[config.mk]
export PLATFORM = asap7
export DESIGN_NAME = prog_load_ctrl
export DESIGN_NICKNAME = d
export VERILOG_FILES = /design/src/rtl/prog_load_ctrl.sv
export SDC_FILE = /design/constraint.sdc
export NUM_CORES = 1
export LEC_CHECK = 0
export BUFFER_PORTS_ARGS = -buffer_cell BUFx4_ASAP7_75t_R
export CAP_MARGIN = 20
export CORE_MARGIN = 1
export CORE_UTILIZATION = 31
export CORNER = WC
export CTS_BUF_LIST = BUFx8_ASAP7_75t_R
export CTS_CLUSTER_SIZE = 28
export DETAILED_ROUTE_END_ITERATION = 16
export MAX_ROUTING_LAYER = M5
export PLACE_DENSITY = 0.5
export SLEW_MARGIN = 40
export SYNTH_ARGS = -nofsm -noshare
export SYNTH_HDL_FRONTEND = slang
export SYNTH_SLANG_ARGS = --single-unit
[constraint.sdc]
# times in ps, capacitances in fF
create_clock -name i_clk -period 870 [get_ports i_clk]
set_input_delay 130.5 -clock i_clk [delete_from_list [all_inputs] [get_ports i_clk]]
set_output_delay 130.5 -clock i_clk [all_outputs]
set_load 5 [all_outputs]
[src/rtl/prog_load_ctrl.sv]
// prog_load_ctrl: UART program loader and LOAD/RUN/STEP/DONE run controller for the CPU.
// Define PROG_CHECKSUM_EN to enable the byte checksum on o_checksum (otherwise it is tied to 0).
module prog_load_ctrl #(
    parameter int ADDR_W       = 8,
    parameter int INSTR_W      = 16,
    parameter int BYTE_TIMEOUT = 2170
) (
    input  logic               i_clk,
    input  logic               i_rst_n,
    input  logic [7:0]         i_rx_byte,
    input  logic               i_rx_dv,
    input  logic               i_run_btn,
    input  logic               i_step_btn,
    input  logic               i_loopf,
    output logic [1:0]         o_mode,
    output logic               o_cpu_en,
    output logic               o_cpu_rst,
    output logic               o_we,
    output logic [ADDR_W-1:0]  o_instr_addr,
    output logic [INSTR_W-1:0] o_instr,
    output logic               o_full,
    output logic               o_done,
    output logic [7:0]         o_checksum
);
    localparam int NB = INSTR_W / 8;
    localparam int IW = NB > 1 ? $clog2(NB) : 1;
    localparam int CW = BYTE_TIMEOUT > 1 ? $clog2(BYTE_TIMEOUT + 1) : 1;
    localparam logic [1:0] LOAD = 2'd0, RUN = 2'd1, STEP = 2'd2, DONE = 2'd3;
    localparam logic [ADDR_W-1:0] ADDR_MAX = '1;

    logic [1:0]         mode, mode_nxt;
    logic               run_prev, step_prev, step_pulse;
    logic [IW-1:0]      idx;
    logic [CW-1:0]      cnt;
    logic [INSTR_W-1:0] asm_q, asm_nxt;
    logic [ADDR_W-1:0]  wa;
    logic               run_ev, step_ev, enter_load, stay_load, byte_ok, word_end, timed_out;

    assign run_ev     = run_prev & ~i_run_btn;
    assign step_ev    = step_prev & ~i_step_btn;
    // run events take priority over step events and over i_loopf
    assign mode_nxt   = (mode == LOAD) ? (run_ev ? RUN : step_ev ? STEP : LOAD)
                      : (mode == DONE) ? (run_ev ? LOAD : DONE)
                      : run_ev ? ((mode == RUN) ? LOAD : RUN)
                      : i_loopf ? DONE : mode;
    assign enter_load = (mode != LOAD) && (mode_nxt == LOAD);
    assign stay_load  = (mode == LOAD) && (mode_nxt == LOAD);
    assign byte_ok    = stay_load && i_rx_dv;
    assign asm_nxt    = INSTR_W'({asm_q, i_rx_byte});
    assign word_end   = byte_ok && (idx == IW'(NB - 1));
    assign timed_out  = (BYTE_TIMEOUT != 0) && (idx != '0) && !i_rx_dv && (cnt == CW'(BYTE_TIMEOUT));
    // address the next completed word will use: bumped once the previous write cycle is over
    assign wa         = (o_we && o_instr_addr != ADDR_MAX) ? o_instr_addr + 1'b1 : o_instr_addr;

    always_ff @(posedge i_clk or negedge i_rst_n) begin
        if (!i_rst_n) begin
            mode         <= LOAD;
            run_prev     <= 1'b0;
            step_prev    <= 1'b0;
            step_pulse   <= 1'b0;
            idx          <= '0;
            cnt          <= '0;
            asm_q        <= '0;
            o_cpu_rst    <= 1'b0;
            o_we         <= 1'b0;
            o_instr_addr <= '0;
            o_instr      <= '0;
            o_full       <= 1'b0;
        end else begin
            mode       <= mode_nxt;
            run_prev   <= i_run_btn;
            step_prev  <= i_step_btn;
            step_pulse <= (mode == STEP) && (mode_nxt == STEP) && step_ev;
            o_cpu_rst  <= (mode == LOAD) && (mode_nxt != LOAD);
            o_we       <= word_end && !o_full;
            cnt        <= (byte_ok || idx == '0) ? '0 : cnt + 1'b1;
            if (byte_ok)
                asm_q <= asm_nxt;
            if (word_end)
                o_instr <= asm_nxt;
            if (enter_load) begin
                o_instr_addr <= '0;
                idx          <= '0;
                o_full       <= 1'b0;
            end else begin
                o_instr_addr <= wa;
                idx          <= (!stay_load || word_end || timed_out) ? '0 : byte_ok ? idx + 1'b1 : idx;
                if (word_end && wa == ADDR_MAX)
                    o_full <= 1'b1;
            end
        end
    end

    assign o_mode   = mode;
    assign o_cpu_en = (mode == RUN) || step_pulse;
    assign o_done   = (mode == DONE);

`ifdef PROG_CHECKSUM_EN
    logic [7:0] sum;
    always_ff @(posedge i_clk or negedge i_rst_n) begin
        if (!i_rst_n)
            sum <= '0;
        else if (enter_load)
            sum <= '0;
        else if (byte_ok)
            sum <= sum + i_rx_byte;
    end
    assign o_checksum = sum;
`else
    assign o_checksum = 8'd0;
`endif
endmodule
==> impl_results.md <==
- Die W: 13.0 um
- NumNets Final: 360
- Hpwl dp: 492 um
- Area Growth Syn to Fin: 26.0%
- Max Buffers Root-to-Sink: 2
- Critical Path Source Type: flip-flop
- F_max: 2100 MHz
- Pre-CTS setup slack: 374 ps
- Worst EP arrival: 520 ps
- Total Power: 106 uW
- DRC Markers: 0
- Worst vdd ir: 0.809 mV
- Worst-path clk slew: 29 ps
- 1st-iter DRT viols: 66
- Part of the power in registers: 46.2%
- Setup Skew: 4.03 ps
- Clock sinks: 53
- Starting Density: 31.6%
- CTS tree: done
- Post-route setup TNS: 0 ps
- Slew HR: 48.6%
- FP Rows: 40
- Sw Ratio: 32.6%
- Min-delay worst type: in2async
- Worst slew pin tran: 164 ps
- Period utilisation layout: 54.6%
- Drt pass-1 iters: 3
- Worst skew pair latency: 70 ps
- Via-per-instance ratio: 5.57
- Die area: 168 um^2
- CP max FO: 26
- Core Area: 118 um^2
- Max Transition Viols Final: 0
- Status: complete, no violations
- Register area share after synthesis: 54.0%
- Root Buffer: BUFx8
- Final setup margin: 395 ps
- Clock Power Share: 33.2%
- Post-CTS Setup Repair Bufs: 0
- Synthesized cell area: 37.2 um^2
- Grt total ovfl: 0
- Number of global-route vias before repair: 2235
- Power Internal: 70.8 uW
- Post-synthesis register bit count: 53
- Largest net degree at the start of global routing: 27
- Post-synthesis area per instance: 0.149 um^2
- Kind of critical path: reg2reg
- RePlAce Congestion: 0.531
- Power Dens Cells: 2260 nW/um^2
- Htree depth: 2
- Sw power: 34.5 uW
- Top-Level Pins: 53
- First-pass GRT wire length: 1100 um
- Unique masters post-synth: 32
- Fraction of layout cells with a size suffix above 1: 31.1%
- Max-cap viol count: 0
- Unrepaired setup endpoints after global routing: false
- Resize count post-CTS: 0
- # diodes: 0
- I/O Buffers: 44
- Combinational power share: 20.7%
- Detailed Route WL: 658 um
- Cell count after synthesis: 250
- Die H: 13.0 um
- Crit. End Element: flip-flop
- Total track usage: 6.57%
- Routed length per instance: 1.54 um
- Hold Buf Count CTS: 0
- Synth warn: 1
- Final Setup Violations: 0
- Total CTS buffers: 5
- Antenna Nets Post-Route: 0
- CP required: 914 ps
- Min cycle time layout: 475 ps
- Hold Fails Final Rpt: 0
- Routed via count: 2380
- Lkg Pwr: 0.528 uW
metrics by stage:
step / hold WS (ps) / utilization [%] / cell area, um^2 / instances
floorplan: 86.9 / - / 39.8 / 309
global placement: 93.5 / 38.4 / 45.2 / 417
detailed placement: 92.9 / 38.9 / 45.8 / 419
CTS: 66.1 / 39.8 / 46.9 / 427
global route: 64.8 / 39.8 / 46.9 / 427
finish: 65.3 / 39.8 / 46.9 / 427
cell type report:
cell class / count / area, um^2
clock buffers: 5 / 0.875
clock inverters: 3 / 0.204
fillers: 635 / 70.9
inverters: 37 / 1.62
multi-input cells: 141 / 14.0
flip-flops and latches: 53 / 20.1
well taps: 80 / 2.33
tie cells: 61 / 2.67
repair buffers: 47 / 5.12
critical path, stage by stage (launching register included):
cell and delay, ps:
DFFASRHQNx1 141, OA211x2 64, AND3x1 39, BUFx2 85
AND5x1 80, AO32x1 36
power groups by stage:
stage	clock network, uW	registers, uW	logic, uW
after floorplan	0	49.1	16.8
after global placement	0	49.9	21.2
after detailed placement	0	49.9	21.9
after CTS	36.0	48.9	22.1
after global routing	37.5	49.3	23.1
final	35.1	48.8	21.9
synthesized netlist by cell type:
master        n  area [um^2]
OAI21x1       7        0.816
BUFx3         3        0.262
BUFx6f        2        0.292
XNOR2x2       3        0.481
AND3x1       13         1.14
AND4x1        3        0.306
NAND2x1      16         1.40
OA21x2       16         1.63
AND5x1        2        0.233
DFFASRHQNx1  53         20.1
OR2x2         8        0.700
AND2x2       14         1.22
AO21x1       14         1.22
NOR2x1       15         1.31
NOR2x2        1        0.146
TIELOx1       1       0.0437
AO32x1        1        0.117
NAND3x1       1        0.160
BUFx2        12        0.875
XOR2x2        2        0.321
OA211x2       5        0.583
OR3x2         1        0.102
OR5x2         1        0.131
NOR3x1        2        0.321
OR5x1         1        0.117
TIEHIx1       1       0.0437
OA22x2        1        0.146
OR4x1         6        0.612
AOI21x1       1        0.117
AND3x2        1        0.102
OR3x1         6        0.525
INVx1        37         1.62
layer usage:
layer | track usage [%] | up-vias | wire, um
M2 | 12.7 | 1334 | 304
M3 | 8.93 | 86 | 292
M7 | - | - | 0
M5 | 1.83 | 0 | 25
M6 | - | 0 | 0
M4 | 1.46 | 29 | 36
M1 | - | 931 | -
cells in the final DEF, fill, tap and decap left out, types with 3 or more instances in the layout:
master       instances
TIELOx1              8
DFFASRHQNx1         53
AO21x1              14
OA21x2              16
AND3x1              13
XNOR2x2              3
BUFx4               44
AND2x2              14
INVx1               37
OR2x2                8
OA211x2              5
NAND2x1             16
BUFx8                5
OAI21x1              7
TIEHIx1             53
NOR2x1              15
OR3x1                6
OR4x1                6
AND4x1               3
kinds of logic after synthesis:
logic type | Yosys count | share of synthesized area [%]
XOR/XNOR | 5 | 2.16
flip-flops | 53 | 54.0
buffers and inverters | 54 | 8.19
other | 2 | 0.235
AO/OA/AOI/OAI | 45 | 12.5
AND/OR/NAND/NOR | 91 | 22.9
sequential cells by signal, indices dropped and copies added (netlist names):
register / flops
o_instr: 16
cnt: 12
asm_q: 8
o_instr_addr: 8
o_mode: 2
idx: 1
o_cpu_rst: 1
o_full: 1
o_we: 1
run_prev: 1
step_prev: 1
step_pulse: 1
worst paths after layout:
path                       slack (ps)            start              end  depth (start not counted)
hold / removal                     65          i_rst_n      o_instr[14]                          1
hold reg to reg                    92  o_instr_addr[7]  o_instr_addr[7]                          1
setup / recovery                  395        o_mode[0]           o_full                          5
min in group i_clk                 74       i_step_btn        step_prev                          1
max in group asynchronous         678          i_rst_n        step_prev                          3
setup reg to reg                  395        o_mode[0]           o_full                          5
(Power assumes the default switching activity.)
